File: src/rtl/cpu_types_pkg.sv
`default_nettype none
// +----------------------------------------------------------------------+
// | Package  : cpu_types_pkg                                             |
// | Purpose  : Basic datapath widths and types shared across the CPU.    |
// | Revision : 1.0 - initial release                                     |
// +----------------------------------------------------------------------+
package cpu_types_pkg;

  localparam int WORD_W = 32;
  localparam int REG_W  = 5;

  typedef logic [WORD_W-1:0] word_t;
  typedef logic [REG_W-1:0]  regbits_t;

endpackage
`default_nettype wire

File: src/rtl/data_path_muxs_pkg.sv
`default_nettype none
// +----------------------------------------------------------------------+
// | Package  : data_path_muxs_pkg                                        |
// | Purpose  : Datapath mux selections and the memory-request FSM state  |
// |            encoding used by the EX/MEM stage.                        |
// | Revision : 1.0 - initial release                                     |
// +----------------------------------------------------------------------+
package data_path_muxs_pkg;

  // Writeback destination register select; REGDEST_RD is the reset/bubble value.
  typedef enum logic [1:0] {
    REGDEST_RD = 2'd0,
    REGDEST_RT = 2'd1,
    REGDEST_RA = 2'd2
  } reg_dest_mux_selection;

  // Data-memory request sequencing.
  typedef enum logic [1:0] {
    IDLE = 2'd0,
    WAIT = 2'd1,
    DONE = 2'd2
  } mem_req_state_t;

endpackage
`default_nettype wire

File: src/rtl/ex_mem_stage_if.sv
`default_nettype none
// +----------------------------------------------------------------------+
// | Interface : ex_mem_stage_if                                          |
// | Purpose   : Groups every EX/MEM stage signal except clock and reset. |
// | Ports     : EX inputs, hazard-unit controls, dcache handshake,       |
// |             MEM/WB outputs and mem_stall.                            |
// | Revision  : 1.0 - initial release                                    |
// +----------------------------------------------------------------------+
interface ex_mem_stage_if;
  import cpu_types_pkg::*;
  import data_path_muxs_pkg::*;

  // From EX
  word_t                 result_EX;
  word_t                 store_data_EX;
  logic                  dREN_EX;
  logic                  dWEN_EX;
  logic                  WEN_EX;
  logic                  halt_EX;
  reg_dest_mux_selection reg_dest_EX;
  regbits_t              Rt_EX;
  regbits_t              Rd_EX;
  // Hazard unit
  logic                  enable_EX_MEM;
  logic                  flush_EX_MEM;
  logic                  mem_stall;
  // Dcache
  logic                  dhit;
  word_t                 dmemload_in;
  logic                  dmemREN;
  logic                  dmemWEN;
  word_t                 dmemaddr;
  word_t                 dmemstore;
  // To MEM/WB
  word_t                 result_EX_MEM;
  word_t                 dmemload;
  logic                  WEN_EX_MEM;
  logic                  halt_EX_MEM;
  reg_dest_mux_selection reg_dest_EX_MEM;
  regbits_t              Rt_EX_MEM;
  regbits_t              Rd_EX_MEM;

  modport ex_mem_stage (
    input  result_EX, store_data_EX, dREN_EX, dWEN_EX, WEN_EX, halt_EX,
           reg_dest_EX, Rt_EX, Rd_EX, enable_EX_MEM, flush_EX_MEM,
           dhit, dmemload_in,
    output dmemREN, dmemWEN, dmemaddr, dmemstore,
           result_EX_MEM, dmemload, WEN_EX_MEM, halt_EX_MEM,
           reg_dest_EX_MEM, Rt_EX_MEM, Rd_EX_MEM, mem_stall
  );

endinterface
`default_nettype wire

File: src/rtl/mem_req_fsm.sv
`default_nettype none
// +----------------------------------------------------------------------+
// | Module   : mem_req_fsm                                               |
// | Purpose  : Sequences one dcache request per memory instruction held  |
// |            in the EX/MEM register and captures the load data.        |
// | Ports    : CLK, nRST         - clock, async active-low reset         |
// |            i_load            - EX/MEM register advances this edge    |
// |            i_flush           - bubble insert                         |
// |            i_halt            - CPU halted (or halting this edge)     |
// |            i_mem_op_in       - incoming instruction is a memory op   |
// |            i_dren_q/i_dwen_q - latched read/write enables            |
// |            i_dhit, i_dmemload_in - dcache response                   |
// |            o_dmemREN/o_dmemWEN, o_mem_stall, o_dmemload              |
// | Revision : 1.0 - initial release                                     |
// +----------------------------------------------------------------------+
module mem_req_fsm
  import cpu_types_pkg::*;
  import data_path_muxs_pkg::*;
(
  input  logic  CLK,
  input  logic  nRST,
  input  logic  i_load,
  input  logic  i_flush,
  input  logic  i_halt,
  input  logic  i_mem_op_in,
  input  logic  i_dren_q,
  input  logic  i_dwen_q,
  input  logic  i_dhit,
  input  word_t i_dmemload_in,
  output logic  o_dmemREN,
  output logic  o_dmemWEN,
  output logic  o_mem_stall,
  output word_t o_dmemload
);

  mem_req_state_t r_state;
  word_t          r_dmemload;

  always_ff @(posedge CLK or negedge nRST) begin
    if (!nRST) begin
      r_state    <= IDLE;
      r_dmemload <= '0;
    end else begin
      if (r_state == WAIT && i_dhit)
        r_dmemload <= i_dmemload_in;

      if (i_flush || i_halt) begin
        r_state <= IDLE;
      end else begin
        case (r_state)
          IDLE, DONE: begin
            if (i_load)
              r_state <= i_mem_op_in ? WAIT : IDLE;
          end
          WAIT: begin
            // On the hit edge the pipeline is unstalled and may advance at the
            // same time; the new instruction then must be tracked instead of
            // parking in DONE, otherwise its request would be lost.
            if (i_dhit) begin
              if (i_load)
                r_state <= i_mem_op_in ? WAIT : IDLE;
              else
                r_state <= DONE;
            end
          end
          default: r_state <= IDLE;
        endcase
      end
    end
  end

  // Decoded from registered state and latched enables only, so an async reset
  // drops the request immediately. A write wins if both enables were latched.
  assign o_dmemWEN   = (r_state == WAIT) && i_dwen_q;
  assign o_dmemREN   = (r_state == WAIT) && i_dren_q && !i_dwen_q;
  // Must react to dhit within the cycle, hence combinational.
  assign o_mem_stall = (r_state == WAIT) && !i_dhit;
  assign o_dmemload  = r_dmemload;

endmodule
`default_nettype wire

File: src/rtl/ex_mem_stage.sv
`default_nettype none
// +----------------------------------------------------------------------+
// | Module   : ex_mem_stage                                              |
// | Purpose  : EX/MEM pipeline register plus the dcache request path.    |
// | Ports    : CLK   - positive-edge clock                               |
// |            nRST  - asynchronous active-low reset                     |
// |            exmif - ex_mem_stage_if.ex_mem_stage (EX inputs, hazard   |
// |                    controls, dcache handshake, MEM/WB outputs,       |
// |                    mem_stall)                                        |
// | Revision : 1.0 - initial release                                     |
// +----------------------------------------------------------------------+
module ex_mem_stage
  import cpu_types_pkg::*;
  import data_path_muxs_pkg::*;
(
  input  logic                 CLK,
  input  logic                 nRST,
  ex_mem_stage_if.ex_mem_stage exmif
);

  word_t                 r_result;
  word_t                 r_store_data;
  logic                  r_dren;
  logic                  r_dwen;
  logic                  r_wen;
  logic                  r_halt;
  reg_dest_mux_selection r_reg_dest;
  regbits_t              r_rt;
  regbits_t              r_rd;

  logic                  w_load;
  logic                  w_mem_stall;
  logic                  w_halt;

  assign w_load = exmif.enable_EX_MEM && !w_mem_stall && !exmif.flush_EX_MEM;
  // Halting takes effect on the very edge a halt instruction is latched.
  assign w_halt = r_halt || (w_load && exmif.halt_EX);

  always_ff @(posedge CLK or negedge nRST) begin
    if (!nRST) begin
      r_result     <= '0;
      r_store_data <= '0;
      r_dren       <= 1'b0;
      r_dwen       <= 1'b0;
      r_wen        <= 1'b0;
      r_halt       <= 1'b0;
      r_reg_dest   <= REGDEST_RD;
      r_rt         <= '0;
      r_rd         <= '0;
    end else if (exmif.flush_EX_MEM) begin
      // Bubble; halt is left alone because once set it is only cleared by reset.
      r_result     <= '0;
      r_store_data <= '0;
      r_dren       <= 1'b0;
      r_dwen       <= 1'b0;
      r_wen        <= 1'b0;
      r_reg_dest   <= REGDEST_RD;
      r_rt         <= '0;
      r_rd         <= '0;
    end else if (w_load) begin
      r_result     <= exmif.result_EX;
      r_store_data <= exmif.store_data_EX;
      r_dren       <= exmif.dREN_EX;
      r_dwen       <= exmif.dWEN_EX;
      r_wen        <= exmif.WEN_EX;
      r_halt       <= r_halt || exmif.halt_EX;
      r_reg_dest   <= exmif.reg_dest_EX;
      r_rt         <= exmif.Rt_EX;
      r_rd         <= exmif.Rd_EX;
    end
  end

  mem_req_fsm u_fsm (
    .CLK           (CLK),
    .nRST          (nRST),
    .i_load        (w_load),
    .i_flush       (exmif.flush_EX_MEM),
    .i_halt        (w_halt),
    .i_mem_op_in   (exmif.dREN_EX || exmif.dWEN_EX),
    .i_dren_q      (r_dren),
    .i_dwen_q      (r_dwen),
    .i_dhit        (exmif.dhit),
    .i_dmemload_in (exmif.dmemload_in),
    .o_dmemREN     (exmif.dmemREN),
    .o_dmemWEN     (exmif.dmemWEN),
    .o_mem_stall   (w_mem_stall),
    .o_dmemload    (exmif.dmemload)
  );

  assign exmif.mem_stall       = w_mem_stall;
  assign exmif.dmemaddr        = r_result;
  assign exmif.dmemstore       = r_store_data;
  assign exmif.result_EX_MEM   = r_result;
  assign exmif.WEN_EX_MEM      = r_wen;
  assign exmif.halt_EX_MEM     = r_halt;
  assign exmif.reg_dest_EX_MEM = r_reg_dest;
  assign exmif.Rt_EX_MEM       = r_rt;
  assign exmif.Rd_EX_MEM       = r_rd;

endmodule
`default_nettype wire
File: src/flat_wrapper.sv
// flat-port wrapper written by rule: the top's interface ports become plain ports
module ex_mem_stage_flat import cpu_types_pkg::*; import data_path_muxs_pkg::*;
  (CLK, nRST, exmif_result_EX, exmif_store_data_EX, exmif_dREN_EX, exmif_dWEN_EX, exmif_WEN_EX, exmif_halt_EX, exmif_reg_dest_EX, exmif_Rt_EX, exmif_Rd_EX, exmif_enable_EX_MEM, exmif_flush_EX_MEM, exmif_dhit, exmif_dmemload_in, exmif_dmemREN, exmif_dmemWEN, exmif_dmemaddr, exmif_dmemstore, exmif_result_EX_MEM, exmif_dmemload, exmif_WEN_EX_MEM, exmif_halt_EX_MEM, exmif_reg_dest_EX_MEM, exmif_Rt_EX_MEM, exmif_Rd_EX_MEM, exmif_mem_stall);
  ex_mem_stage_if exmif_i ();
  input  logic CLK;
  input  logic nRST;
  input wire logic [$bits(exmif_i.result_EX)-1:0] exmif_result_EX;
  input wire logic [$bits(exmif_i.store_data_EX)-1:0] exmif_store_data_EX;
  input wire logic [$bits(exmif_i.dREN_EX)-1:0] exmif_dREN_EX;
  input wire logic [$bits(exmif_i.dWEN_EX)-1:0] exmif_dWEN_EX;
  input wire logic [$bits(exmif_i.WEN_EX)-1:0] exmif_WEN_EX;
  input wire logic [$bits(exmif_i.halt_EX)-1:0] exmif_halt_EX;
  input wire logic [$bits(exmif_i.reg_dest_EX)-1:0] exmif_reg_dest_EX;
  input wire logic [$bits(exmif_i.Rt_EX)-1:0] exmif_Rt_EX;
  input wire logic [$bits(exmif_i.Rd_EX)-1:0] exmif_Rd_EX;
  input wire logic [$bits(exmif_i.enable_EX_MEM)-1:0] exmif_enable_EX_MEM;
  input wire logic [$bits(exmif_i.flush_EX_MEM)-1:0] exmif_flush_EX_MEM;
  input wire logic [$bits(exmif_i.dhit)-1:0] exmif_dhit;
  input wire logic [$bits(exmif_i.dmemload_in)-1:0] exmif_dmemload_in;
  output wire logic [$bits(exmif_i.dmemREN)-1:0] exmif_dmemREN;
  output wire logic [$bits(exmif_i.dmemWEN)-1:0] exmif_dmemWEN;
  output wire logic [$bits(exmif_i.dmemaddr)-1:0] exmif_dmemaddr;
  output wire logic [$bits(exmif_i.dmemstore)-1:0] exmif_dmemstore;
  output wire logic [$bits(exmif_i.result_EX_MEM)-1:0] exmif_result_EX_MEM;
  output wire logic [$bits(exmif_i.dmemload)-1:0] exmif_dmemload;
  output wire logic [$bits(exmif_i.WEN_EX_MEM)-1:0] exmif_WEN_EX_MEM;
  output wire logic [$bits(exmif_i.halt_EX_MEM)-1:0] exmif_halt_EX_MEM;
  output wire logic [$bits(exmif_i.reg_dest_EX_MEM)-1:0] exmif_reg_dest_EX_MEM;
  output wire logic [$bits(exmif_i.Rt_EX_MEM)-1:0] exmif_Rt_EX_MEM;
  output wire logic [$bits(exmif_i.Rd_EX_MEM)-1:0] exmif_Rd_EX_MEM;
  output wire logic [$bits(exmif_i.mem_stall)-1:0] exmif_mem_stall;
  assign exmif_i.result_EX = exmif_result_EX;
  assign exmif_i.store_data_EX = exmif_store_data_EX;
  assign exmif_i.dREN_EX = exmif_dREN_EX;
  assign exmif_i.dWEN_EX = exmif_dWEN_EX;
  assign exmif_i.WEN_EX = exmif_WEN_EX;
  assign exmif_i.halt_EX = exmif_halt_EX;
  assign exmif_i.reg_dest_EX = exmif_reg_dest_EX;
  assign exmif_i.Rt_EX = exmif_Rt_EX;
  assign exmif_i.Rd_EX = exmif_Rd_EX;
  assign exmif_i.enable_EX_MEM = exmif_enable_EX_MEM;
  assign exmif_i.flush_EX_MEM = exmif_flush_EX_MEM;
  assign exmif_i.dhit = exmif_dhit;
  assign exmif_i.dmemload_in = exmif_dmemload_in;
  assign exmif_dmemREN = exmif_i.dmemREN;
  assign exmif_dmemWEN = exmif_i.dmemWEN;
  assign exmif_dmemaddr = exmif_i.dmemaddr;
  assign exmif_dmemstore = exmif_i.dmemstore;
  assign exmif_result_EX_MEM = exmif_i.result_EX_MEM;
  assign exmif_dmemload = exmif_i.dmemload;
  assign exmif_WEN_EX_MEM = exmif_i.WEN_EX_MEM;
  assign exmif_halt_EX_MEM = exmif_i.halt_EX_MEM;
  assign exmif_reg_dest_EX_MEM = exmif_i.reg_dest_EX_MEM;
  assign exmif_Rt_EX_MEM = exmif_i.Rt_EX_MEM;
  assign exmif_Rd_EX_MEM = exmif_i.Rd_EX_MEM;
  assign exmif_mem_stall = exmif_i.mem_stall;
  ex_mem_stage u_core (.CLK(CLK), .nRST(nRST), .exmif(exmif_i));
endmodule
File: config.mk
export PLATFORM = ihp-sg13g2
export DESIGN_NAME = ex_mem_stage_flat
export DESIGN_NICKNAME = d
export VERILOG_FILES = /design/src/rtl/cpu_types_pkg.sv /design/src/rtl/data_path_muxs_pkg.sv /design/src/rtl/ex_mem_stage_if.sv /design/src/rtl/mem_req_fsm.sv /design/src/rtl/ex_mem_stage.sv /design/src/flat_wrapper.sv
export SDC_FILE = /design/constraint.sdc
export NUM_CORES = 1
export LEC_CHECK = 0
export ABC_AREA = 1
export BUFFER_PORTS_ARGS = -buffer_cell sg13g2_buf_2
export CAP_MARGIN = 20
export CORE_MARGIN = 22
export CORE_UTILIZATION = 50
export CTS_CLUSTER_DIAMETER = 60
export CTS_CLUSTER_SIZE = 7
export DETAILED_ROUTE_END_ITERATION = 8
export GPL_ROUTABILITY_DRIVEN = 0
export HOLD_SLACK_MARGIN = 0.08
export MAX_ROUTING_LAYER = Metal4
export PLACE_DENSITY_LB_ADDON = 0.25
export SYNTH_ARGS = -nofsm -noshare
export SYNTH_HDL_FRONTEND = slang
export SYNTH_SLANG_ARGS = --single-unit
File: constraint.sdc
create_clock -name CLK -period 2.8 [get_ports CLK]
set_input_delay 0.28 -clock CLK [delete_from_list [all_inputs] [get_ports CLK]]
set_output_delay 0.28 -clock CLK [all_outputs]
set_load 0.005 [all_outputs]
# == Word-level counts from Yosys, hierarchy flattened ==
# Cells that the tools add are included.
# totals
output_inout_bits,145
latch_bits,0
elab_cells,59
register_bits,114
mem_bits_rw,0
inputBits,117
rom_bits,0
memories,0
# op_classes
mux,22
n_mul,0
magnitude_cmp,0
n_div,0
reduce_logical,21
shift,0
eq_ne,4
n_addsub,0
bitwise,1
# ops
cell,n
$mux W32,4
$mux W5,4
$mux W2,6
$logic_and A1 B1 Y1,8
$mux W1,7
$logic_not A1 Y1,4
$logic_or A1 B1 Y1,4
$pmux W2 S2,1
$reduce_and A2 Y1,2
$ne A3 B2 Y1 const B,1
$ne A3 B3 Y1 const B,1
$eq A2 B1 Y1 const B,1
$eq A2 B2 Y1 const B,1
$logic_not A2 Y1,1
$reduce_bool A2 Y1,1
$reduce_or A2 Y1,1
$not A1 Y1,1

# == Depth between registers and ports, before layout ==
# Gate-level depths: netlist of run 1.
# logic_depth
ltp_word,10
mapped_depth,8
ltp_nobuf,7

# == By module ==
# A second synthesis of run 1 with hierarchy kept.
# unflattened
hier_cells,488
area_unflattened_um2,9380.4
# modules_own_cells
module,area_per_inst_um2,instances,seq_area_each_um2,cells_each
ex_mem_stage,6867.5,1,3919.1,395
mem_req_fsm,2512.9,1,1665.6,93

# == Least setup slack after synthesis of run 1 ==
# OpenSTA, ideal clock, no wires.
# synth_path
kind,in2reg
start,input port exmif_dhit
end,register u_core.r_rt[0] (netlist: u_core.exmif.Rt_EX_MEM[0])
t_required_ns,2.674
n_path_buf,3
setup_ns,0.126
arrival_time_ns,0.871
cell_stages,8
setup_slack_ns,1.803
path_cell_list,inv_2 -> nand3_1 -> nand2_1 -> nand2_1 -> buf_4 -> buf_16 -> buf_16 -> o21ai_1
# synth_between
elab_chain_len,6
# synth_lines
element,line,text
start: declaration,flat_wrapper.sv:18,input wire logic [$bits(exmif_i.dhit)-1:0] exmif_dhit;
$logic_not A1 Y1,mem_req_fsm.sv:77,assign o_mem_stall = (r_state == WAIT) && !i_dhit;
$logic_and A1 B1 Y1,mem_req_fsm.sv:77,
$logic_not A1 Y1,ex_mem_stage.sv:35,assign w_load = exmif.enable_EX_MEM && !w_mem_stall && !exmif.flush_EX_MEM;
$logic_and A1 B1 Y1 (2 in a row),ex_mem_stage.sv:35,
$reduce_bool A2 Y1 (no source line),n/a,
end signal: assignment,ex_mem_stage.sv:68,r_rt <= exmif.Rt_EX;
end: declaration,ex_mem_stage.sv:28,regbits_t r_rt;
# No other way between the ends.
# A chain may end at the register's enable or synchronous reset.

# == Final worst setup path of run 1 ==
# layout_path
start,register u_core.u_fsm.r_state[0]
end,register u_core.r_result[30] (netlist: u_core.exmif.dmemaddr[30])
# layout_between
elab_chain_len,6
# layout_lines
element,line,text
start: declaration,mem_req_fsm.sv:36,mem_req_state_t r_state;
start signal: assignment,mem_req_fsm.sv:53,r_state <= i_mem_op_in ? WAIT : IDLE;
start signal: assignment,mem_req_fsm.sv:61,r_state <= i_mem_op_in ? WAIT : IDLE;
$eq A2 B1 Y1,mem_req_fsm.sv:77,
$logic_and A1 B1 Y1,mem_req_fsm.sv:77,
$logic_not A1 Y1,ex_mem_stage.sv:35,
$logic_and A1 B1 Y1 (2 in a row),ex_mem_stage.sv:35,
$reduce_bool A2 Y1 (no source line),n/a,
end signal: assignment,ex_mem_stage.sv:61,r_result <= exmif.result_EX;
end: declaration,ex_mem_stage.sv:21,word_t r_result;
# No other way between the ends.

==> results of run 1 <==
==> layout by cell type, fill, tap and decap left out, drive strengths merged <==
cell,count
a21o,1
buf,355
dfrbpq,114
dlygate4sd3,112
inv,102
mux2,32
nand2,93
nand2b,1
nand3,3
nand4,1
nor2,5
nor2b,2
nor3,1
o21ai,79
==> power by group through the flow <==
stage / Combinational, mW / Sequential [mW] / Clock [mW]
CTS: 0.508 / 2.50 / 1.38
detailed placement: 0.407 / 2.52 / 0
global route: 0.568 / 2.52 / 1.49
global placement: 0.402 / 2.52 / 0
finish: 0.527 / 2.51 / 1.39
floorplan: 0.139 / 2.52 / 0
==> final cells by class <==
| class | count | area [um^2] | share of cell area |
|---|---|---|---|
| flip-flops and latches | 114 | 5580 | 0.410 |
| repair buffers | 418 | 4520 | 0.332 |
| multi-input cells | 218 | 2100 | 0.154 |
| clock buffers | 49 | 856 | 0.0629 |
| inverters | 88 | 484 | 0.0356 |
| clock inverters | 14 | 76.2 | 0.00559 |
==> Yosys cell counts, drive strengths merged <==
cell type  number  area share
buf            52       0.060
a21o            1      0.0015
nor3            1      0.0010
nand2b          1      0.0010
dfrbpq        114        0.64
nand3           3      0.0031
o21ai          79       0.082
inv            88       0.056
nor2            5      0.0042
nand4           1      0.0013
nor2b           2      0.0021
nand2          93       0.078
mux2           32       0.067
==> how the worst min path moves through the flow <==
stage	startpoint	endpoint	slack, ps	depth (start not counted)
2_1_floorplan	u_core.r_dren	u_core.r_dren	280	2
3_3_place_gp	u_core.exmif.dmemstore[15]	u_core.exmif.dmemstore[15]	290	2
3_5_place_dp	u_core.exmif.dmemstore[8]	u_core.exmif.dmemstore[8]	290	2
4_1_cts	nRST	u_core.exmif.dmemstore[22]	130	1
5_1_grt	nRST	u_core.exmif.dmemstore[22]	120	1
6_report	nRST	u_core.exmif.dmemstore[20]	140	1
==> flip-flops by register name, indices dropped and copies added (netlist names) <==
register                      flops
u_core.exmif.dmemaddr            32
u_core.exmif.dmemstore           32
u_core.u_fsm.o_dmemload          32
u_core.exmif.Rd_EX_MEM            5
u_core.exmif.Rt_EX_MEM            5
u_core.exmif.reg_dest_EX_MEM      2
u_core.u_fsm.r_state              2
u_core.exmif.WEN_EX_MEM           1
u_core.exmif.halt_EX_MEM          1
u_core.r_dren                     1
u_core.r_dwen                     1
==> stage by stage <==
| step | total power, mW | worst slack (ps) | utilization |
|---|---|---|---|
| after floorplan | 2.66 | 1800 | - |
| after global routing | 4.58 | 1140 | 0.806 |
| after global placement | 2.92 | 1260 | 0.643 |
| after CTS | 4.39 | 1310 | 0.806 |
| final | 4.43 | 1310 | 0.806 |
| after detailed placement | 2.93 | 1170 | 0.643 |
==> worst max-delay path, stage by stage (launching register included) <==
cell      delay [ps]
dfrbpq_1         220
nand3_1          220
nand2_1           70
nand2_1          180
buf_1            200
buf_1            170
buf_1            170
o21ai_1          120
==> cell families (layout without fill, tap and decap cells) <==
group,Yosys count,in the layout,synth area share
AO/OA/AOI/OAI,80,80,0.0839
flip-flops,114,114,0.642
buffers and inverters,140,569,0.116
multiplexers,32,32,0.0668
AND/OR/NAND/NOR,106,106,0.0908
==> layer usage <==
layer	vias to the layer above	track usage	wire length (um)
Metal1	2373	-	-
Metal3	181	0.178	11800
Metal5	-	-	0
Metal2	2232	0.305	14400
Metal4	0	0.00677	1070
==> timing repair <==
action                                  in CTS  in global routing
gates resized for setup                      0                  0
hold endpoints to repair                   112                  0
endpoints found under the setup margin       0                  0
hold buffers                               112                  0
==> metrics.txt, run 1 <==
outcome=finished with violations; failing checks=max-fanout violations; CTS buffer count=49; worst-path maximum fanout=8; vias in the first global route=5029; Routed Antenna Nets=0; combinational power share=0.119; Switching Share=0.186; All-Layer GR Usage=0.165; Peak supply drop=3.79 mV; initial antenna violation count=0; Net Sw Power=823 uW; grt total ovfl=0; Setup Skew=9.06 ps; routed length per instance=30.2 um; Post-Place Cells=726; Min-Delay Path Class=in -> async; core area=16900 um^2; Setup TNS=0 ps; filler cell count=580; CTS H-Tree Depth=5; highest clock rate=670 MHz; Layout Cells excl Fill=901; Final Cycle Share=0.533; DRC errors left=0; CTS tree=built; I/O pin count=262; max cap viols=0; Power Dens Cells=325 nW/um^2; final hold vios=0; total length of routed wires=27200 um; largest net degree at the start of global routing=17; synthesized area per cell=18.4 um^2; Reg2Reg Depth=7; Area after DPL=10900 um^2; CTS Root Cell=buf_4; Synth Cell Area=8690 um^2; num rows=34; CTS sink cnt=114; Worst EP arrival=1770 ps; pins over their fanout limit=1; Yosys cell types=18; leakage power=348 nW; Layout Area Growth over Synthesis=56.7%; die footprint=30900 um^2; clock buffer depth=3; NumNets Final=1006; Starting Density=0.514; Synth Warn #=1; Max Transition Viols Final=0; slew at the pin closest to its max-slew limit=249 ps; Final Setup Violations=0; first-pass GRT wire length=40300 um; PortBufs=261; Reg-to-Reg End=u_core.exmif.dmemaddr[30]; total number of vias=4786; crit path time final=1490 ps; Vias/cell=5.31; drt pass-1 iters=4; sequential fraction of design power=0.567; Gate Count Post-Synth=472; Setup Buffers After CTS=0; die height=176 um; initial DRC count=303; Startpoint Class=register; Slew headroom=0.900; register area share after synthesis=0.642; ant diodes=0; CP Class=reg -> reg; R2R Path Start=u_core.u_fsm.r_state[0]; RSZ-0062 raised after global routing=no; Worst Setup EP=u_core.exmif.dmemaddr[30]; die width=176 um; clock power share=0.314; CP Capture Type=register; WP data required=3080 ps; Worst Setup SP=u_core.u_fsm.r_state[0]; Hold WS=135 ps; HPWL after detailed placement=17800 um; num tapcells=0; Reg2Reg Setup Slack=1310 ps; fin area=13600 um^2; Syn Nets=589; clock transition at the registers of the reported paths=40 ps; total of flip-flops plus latches after synthesis=114; Worst-Skew Late Latency=420 ps; internal power=3.60 mW; share of layout cells above drive strength 1=0.349
Power figures use the tool's default switching activity.
==> run 2: changes to the inputs <==
--- a/config.mk
+++ b/config.mk
@@ -5,11 +5,11 @@
 export SDC_FILE = /design/constraint.sdc
 export NUM_CORES = 1
 export LEC_CHECK = 0
-export ABC_AREA = 1
+export ABC_AREA = 0
 export BUFFER_PORTS_ARGS = -buffer_cell sg13g2_buf_2
 export CAP_MARGIN = 20
 export CORE_MARGIN = 22
-export CORE_UTILIZATION = 50
+export CORE_UTILIZATION = 47
 export CTS_CLUSTER_DIAMETER = 60
 export CTS_CLUSTER_SIZE = 7
 export DETAILED_ROUTE_END_ITERATION = 8
==> constraint.sdc (replaced) <==
create_clock -name CLK -period 1.4 [get_ports CLK]
set_input_delay 0.14 -clock CLK [delete_from_list [all_inputs] [get_ports CLK]]
set_output_delay 0.14 -clock CLK [all_outputs]
set_load 0.005 [all_outputs]
==> run 2 against run 1 <==
Effect of this change:
- the run still ends with max-fanout violations unresolved
- global-route usage fell by 1.6 points
- count of clock-buffer cells in the layout stayed put
- sequential power rose by 84%
- first-iteration DRC count is 24% lower
- sequential share of layout area down 0.71 points
- design area rose by 1.8%
- total power rose by 82%
- critical endpoint is now u_core.exmif.dmemaddr[12]
- largest cell class unchanged
- largest power group unchanged
==> metrics.txt, run 2 <==
most frequent cells in the layout=buf_2, dlygate4sd3_1, dfrbpq_1; start point of the worst min-delay path=exmif_dhit; Power Dens Cells=580 nW/um^2 (+78%); CTS sink cnt=114 (unchanged); pins over their fanout limit=1 (unchanged); clock buffer depth=3 (unchanged); register area share after synthesis=0.640 (-0.00280); Yosys cell types=20 (+2); final hold vios=0 (unchanged); Synth Warn #=1 (unchanged); routed length per instance=29.2 um (-3.4%); HPWL after detailed placement=18300 um (+2.5%); Startpoint Class=register; ant diodes=0 (unchanged); Slew headroom=0.907 (+0.00602); Metal2 Track Usage GR=0.304 (-0.00133); die height=180 um (+2.5%); DRC errors left=0 (unchanged); die footprint=32500 um^2 (+5.1%); highest clock rate=815 MHz (+22%); first-pass GRT wire length=38900 um (-3.3%); Worst Setup SP=u_core.u_fsm.r_state[1]; count leader, synth=dfrbpq_1; Setup TNS=0 ps (unchanged); grt total ovfl=0 (unchanged); CTS tree=built; Peak supply drop=10.3 mV (+170%); Min-Delay Path Class=in -> reg; total length of routed wires=26400 um (-3.0%); grt peak-use layer=Metal2; largest net degree at the start of global routing=17 (unchanged); initial DRC count=230 (-24%); CTS H-Tree Depth=5 (unchanged); Top FF cell, synth=dfrbpq_1; total of flip-flops plus latches after synthesis=114 (unchanged); clock power share=0.340 (+0.026); slew at the pin closest to its max-slew limit=234 ps (-15.1 ps); Reg area=5580 um^2 (unchanged); Syn Nets=576 (-2.2%); PnR Total Power=8.04 mW (+82%); final core utilization=0.771 (-0.0346); outcome=finished with violations; total number of vias=4766 (-0.42%); CTS resizes=0 (unchanged); All-Layer GR Usage=0.149 (-0.0157); Setup Skew=5.86 ps (-3.20 ps); Yosys top cell by area=dfrbpq_1; Switching Share=0.167 (-0.0185); NumNets Final=1009 (+0.30%); synthesized area per cell=19.0 um^2 (+3.3%); WP data required=1670 ps (-1410 ps); sequential fraction of design power=0.574 (+0.007); Setup WS pre-CTS=198 ps (-974 ps); drt pass-1 iters=4 (unchanged); Max Transition Viols Final=0 (unchanged); Synth Cell Area=8730 um^2 (+0.44%); Metal4 Use GR=0.00644 (-0.000336); num rows=35 (+2.9%); footprint of the multi-input gates=2100 um^2 (+0.17%); clock transition at the registers of the reported paths=30 ps (about the same); leakage power=400 nW (+15%); worst-path maximum fanout=8 (unchanged); most common cell after layout, fill and taps aside=buf_2; share of layout cells above drive strength 1=0.374 (+0.0254); Vias/cell=5.27 (-0.75%); num tapcells=0 (unchanged); Layout Area Growth over Synthesis=58.8%; CTS Root Cell=buf_4; combinational power share=0.087 (-0.032); CP Class=reg -> reg; Worst-Skew Late Latency=420 ps (about the same); internal power=6.70 mW (+86%); initial antenna violation count=0 (unchanged); CTS buffer count=49 (unchanged); Metal3 Use GR=0.140 (-0.0385); die width=180 um (+2.5%); Gate Count Post-Synth=459 (-2.8%); max cap viols=0 (unchanged); RSZ-0062 raised after global routing=no; Net Sw Power=1.35 mW (+64%); Routed Antenna Nets=0 (unchanged); vias in the first global route=4905 (-2.5%); filler cell count=690 (+19%); CP Capture Type=register; failing checks=max-fanout violations; core area=18000 um^2 (+6.3%); Layout Cells excl Fill=904 (+0.33%); Worst EP arrival=1500 ps (-270 ps); Final Setup Violations=0 (unchanged); worst setup margin=173 ps (-1130 ps); Area contributors post-synth=dfrbpq_1, o21ai_1, mux2_1, nand2_1, inv_1; I/O pin count=262 (unchanged); Starting Density=0.486 (-0.0285); R2R Path Start=u_core.u_fsm.r_state[1]; Post-synth top cells=dfrbpq_1, o21ai_1, inv_1; Final Cycle Share=0.876 (+0.343); PortBufs=261 (unchanged); area share of the largest cell type after synthesis=0.640 (-0.00280); Post-Place Cells=722 (-0.55%); crit path time final=1230 ps (-265 ps); Setup Buffers After CTS=0 (unchanged)
[run 2: routing by layer]
| layer | vias up | wire length [um] |
|---|---|---|
| Metal4 | 0 | 1000 |
| Metal1 | 2373 | - |
| Metal5 | - | 0 |
| Metal2 | 2268 | 15500 |
| Metal3 | 125 | 9890 |
[run 2: through the flow]
| stage | cell area, um^2 | hold slack (ps) |
|---|---|---|
| global placement | 11000 | 272 |
| global route | 13900 | 212 |
| finish | 13900 | 219 |
| floorplan | 8730 | 199 |
| detailed placement | 11000 | 277 |
| CTS | 13900 | 200 |
[run 2: cell families after synthesis]
group,Yosys count,synth area share
AO/OA/AOI/OAI,85,0.0889
buffers and inverters,135,0.119
flip-flops,114,0.640
multiplexers,32,0.0665
AND/OR/NAND/NOR,93,0.0854
[run 2: path summary, 6_finish.rpt]
check | endpoint | slack [ps] | cells past startpoint
setup / recovery | u_core.exmif.dmemaddr[12] | 170 | 7
hold / removal | u_core.u_fsm.o_dmemload[15] | 220 | 4
setup reg to reg | u_core.exmif.dmemaddr[12] | 170 | 7
hold reg to reg | u_core.exmif.dmemstore[25] | 290 | 2
max in group asynchronous | u_core.u_fsm.o_dmemload[12] | 570 | 4
min in group asynchronous | u_core.exmif.Rd_EX_MEM[3] | 330 | 2
[run 2: critical path, stage by stage (launching register included)]
cell,delay (ps)
dfrbpq_1,200
nand2b_2,140
o21ai_1,150
buf_8,120
buf_2,110
buf_1,190
nand2_1,120
o21ai_1,70
[run 2: cell type report]
class	count	share of cell area
multi-input combinational	210	0.152
sequential	114	0.403
timing repair buffer	435	0.346
clock inverter	14	0.00550
inverter	82	0.0322
clock buffer	49	0.0618
[run 2: power groups by stage]
stage / clock network (mW) / logic (mW) / registers (mW)
CTS: 2.75 / 0.685 / 4.61
finish: 2.73 / 0.697 / 4.62
global route: 2.93 / 0.751 / 4.62
detailed placement: 0 / 0.483 / 4.66
floorplan: 0 / 0.164 / 4.65
global placement: 0 / 0.471 / 4.65
[run 2: timing repair]
item,4_1_cts,5_1_grt
setup endpoints to repair,0,0
hold buffers,119,0
endpoints found under the hold margin,117,0
==> run 3: changes to the inputs <==
==> constraint.sdc (replaced) <==
create_clock -name CLK -period 1.18 [get_ports CLK]
set_input_delay 0.118 -clock CLK [delete_from_list [all_inputs] [get_ports CLK]]
set_output_delay 0.118 -clock CLK [all_outputs]
set_load 0.005 [all_outputs]
==> run 3 against run 2 <==
Effect of this change:
- the flow still finishes with violations (max-fanout violations)
- highest routed layer unchanged
- critical path depth increased by 1
- largest power group unchanged
- global-route usage grew 0.19 points
- sequential share of layout area is 0.57 points lower
- largest cell class unchanged
==> metrics.txt, run 3 (synthesis results as in run 2) <==
highest clock rate=898 MHz (+10%); HPWL after detailed placement=18000 um (-1.5%); Final Setup Violations=0 (unchanged); Setup Skew=8.72 ps (+2.85 ps); Final Cycle Share=0.944 (+0.0680); Worst-Skew Late Latency=420 ps (about the same); slew at the pin closest to its max-slew limit=234 ps (-0.536 ps); outcome=finished with violations; Power Dens Cells=685 nW/um^2 (+18%); fin area=14100 um^2 (+1.5%); PnR Total Power=9.64 mW (+20%); All-Layer GR Usage=0.151 (+0.00186); initial DRC count=227 (-1.3%); crit path time final=1110 ps (-113 ps); CTS buffer count=49 (unchanged); Setup TNS=0 ps (unchanged); Layout Area Growth over Synthesis=61.2%; CTS tree=built; ant diodes=0 (unchanged); share of layout cells above drive strength 1=0.390 (+0.0160); clock transition at the registers of the reported paths=40 ps (about the same); Min-Delay Path Class=in -> reg; CTS H-Tree Depth=5 (unchanged); most common cell after layout, fill and taps aside=buf_2; Vias/cell=5.23 (-0.80%); total length of routed wires=26700 um (+1.1%); PortBufs=261 (unchanged); Worst EP arrival=1390 ps (-110 ps); Layout Cells excl Fill=913 (+1.0%); CTS Root Cell=buf_4; WP data required=1460 ps (-210 ps); DRC errors left=0 (unchanged); Post-Place Cells=721 (-0.14%); die footprint=32500 um^2 (unchanged); Slew headroom=0.907 (about the same); Metal4 Use GR=0.00794 (+0.00151); Starting Density=0.486 (unchanged); initial antenna violation count=0 (unchanged); first-pass GRT wire length=39500 um (+1.4%); max cap viols=0 (unchanged); most frequent cells in the layout=buf_2, dlygate4sd3_1, dfrbpq_1; Metal2 Track Usage GR=0.303 (-0.000548); CP Class=reg -> reg; routed length per instance=29.3 um (+0.11%); pins over their fanout limit=1 (unchanged); die height=180 um (unchanged); CP Capture Type=register; num tapcells=0 (unchanged); NumNets Final=1018 (+0.89%); num rows=35 (unchanged); CTS sink cnt=114 (unchanged); die width=180 um (unchanged); largest net degree at the start of global routing=17 (unchanged); drt pass-1 iters=4 (unchanged); Peak supply drop=10.5 mV (+1.3%); Startpoint Class=register; grt total ovfl=0 (unchanged); Metal3 Use GR=0.144 (+0.00398); vias in the first global route=4992 (+1.8%); failing checks=max-fanout violations; I/O pin count=262 (unchanged); core area=18000 um^2 (unchanged); total number of vias=4775 (+0.19%); final hold vios=0 (unchanged); Max Transition Viols Final=0 (unchanged); Routed Antenna Nets=0 (unchanged); worst-path maximum fanout=8 (unchanged); leakage power=389 nW (-2.7%); grt peak-use layer=Metal2; clock buffer depth=3 (unchanged); Area after DPL=11100 um^2 (+0.58%)
## run 3: cell count changes in the layout (fill, tap and decap cells not counted)
cell,previous run,this run
buf_8,19,25
nand2_1,69,68
nand2_2,11,12
buf_4,36,38
dlygate4sd3_1,119,120
buf_2,270,277
dfrbpq_1,114,112
buf_1,40,33
dfrbpq_2,0,2
## run 3: worst paths after layout
check / startpoint / to / slack [ps] / cells past startpoint
min in group asynchronous: nRST / u_core.u_fsm.o_dmemload[24] / 400 / 3
max reg2reg: u_core.u_fsm.r_state[1] / u_core.exmif.Rd_EX_MEM[1] / 70 / 8
max in group asynchronous: nRST / u_core.exmif.dmemaddr[25] / 390 / 4
min: exmif_store_data_EX[19] / u_core.exmif.dmemstore[19] / 240 / 4
max: u_core.u_fsm.r_state[1] / u_core.exmif.Rd_EX_MEM[1] / 70 / 8
min reg2reg: u_core.exmif.dmemstore[13] / u_core.exmif.dmemstore[13] / 280 / 2
## run 3: through the flow
step | hold slack [ps] | util | worst slack (ps)
CTS | 236 | 0.777 | 14.7
detailed placement | 269 | 0.615 | -10.5
global route | 220 | 0.783 | -19.9
finish | 245 | 0.783 | 66.0
floorplan | 177 | - | 264
global placement | 267 | 0.614 | 115
## run 3: report_power, final
part           switching (mW)  internal (mW)
combinational           0.336          0.520
sequential             0.0678           5.41
clock                    1.27           2.04
## run 3: what timing repair did
| item | 4_1_cts | 5_1_grt |
|---|---|---|
| setup buffers | 3 | 6 |
| pin swaps | 1 | 3 |
| hold endpoints to repair | 115 | 0 |
| hold buffers | 120 | 0 |
| endpoints found under the setup margin | 6 | 36 |
| gates resized for setup | 1 | 9 |
## run 3: cell type report
type                    instances  area [um^2]
multi-input cells             210         2110
inverters                      82          446
repair buffers                444         5000
flip-flops and latches        114         5590
fillers                       701         3900
clock buffers                  49          856
clock inverters                14         76.2
## run 3: routing by layer
layer | vias up | routed length, um
Metal5 | - | 0
Metal4 | 0 | 1070
Metal3 | 126 | 9990
Metal2 | 2269 | 15700
Metal1 | 2380 | -
## run 3: critical path: stages (launching register included)
cell	delay, ps
dfrbpq_2	200
nand2b_2	130
o21ai_1	140
buf_8	110
buf_2	90
buf_8	90
buf_4	110
nand2_1	60
o21ai_1	40
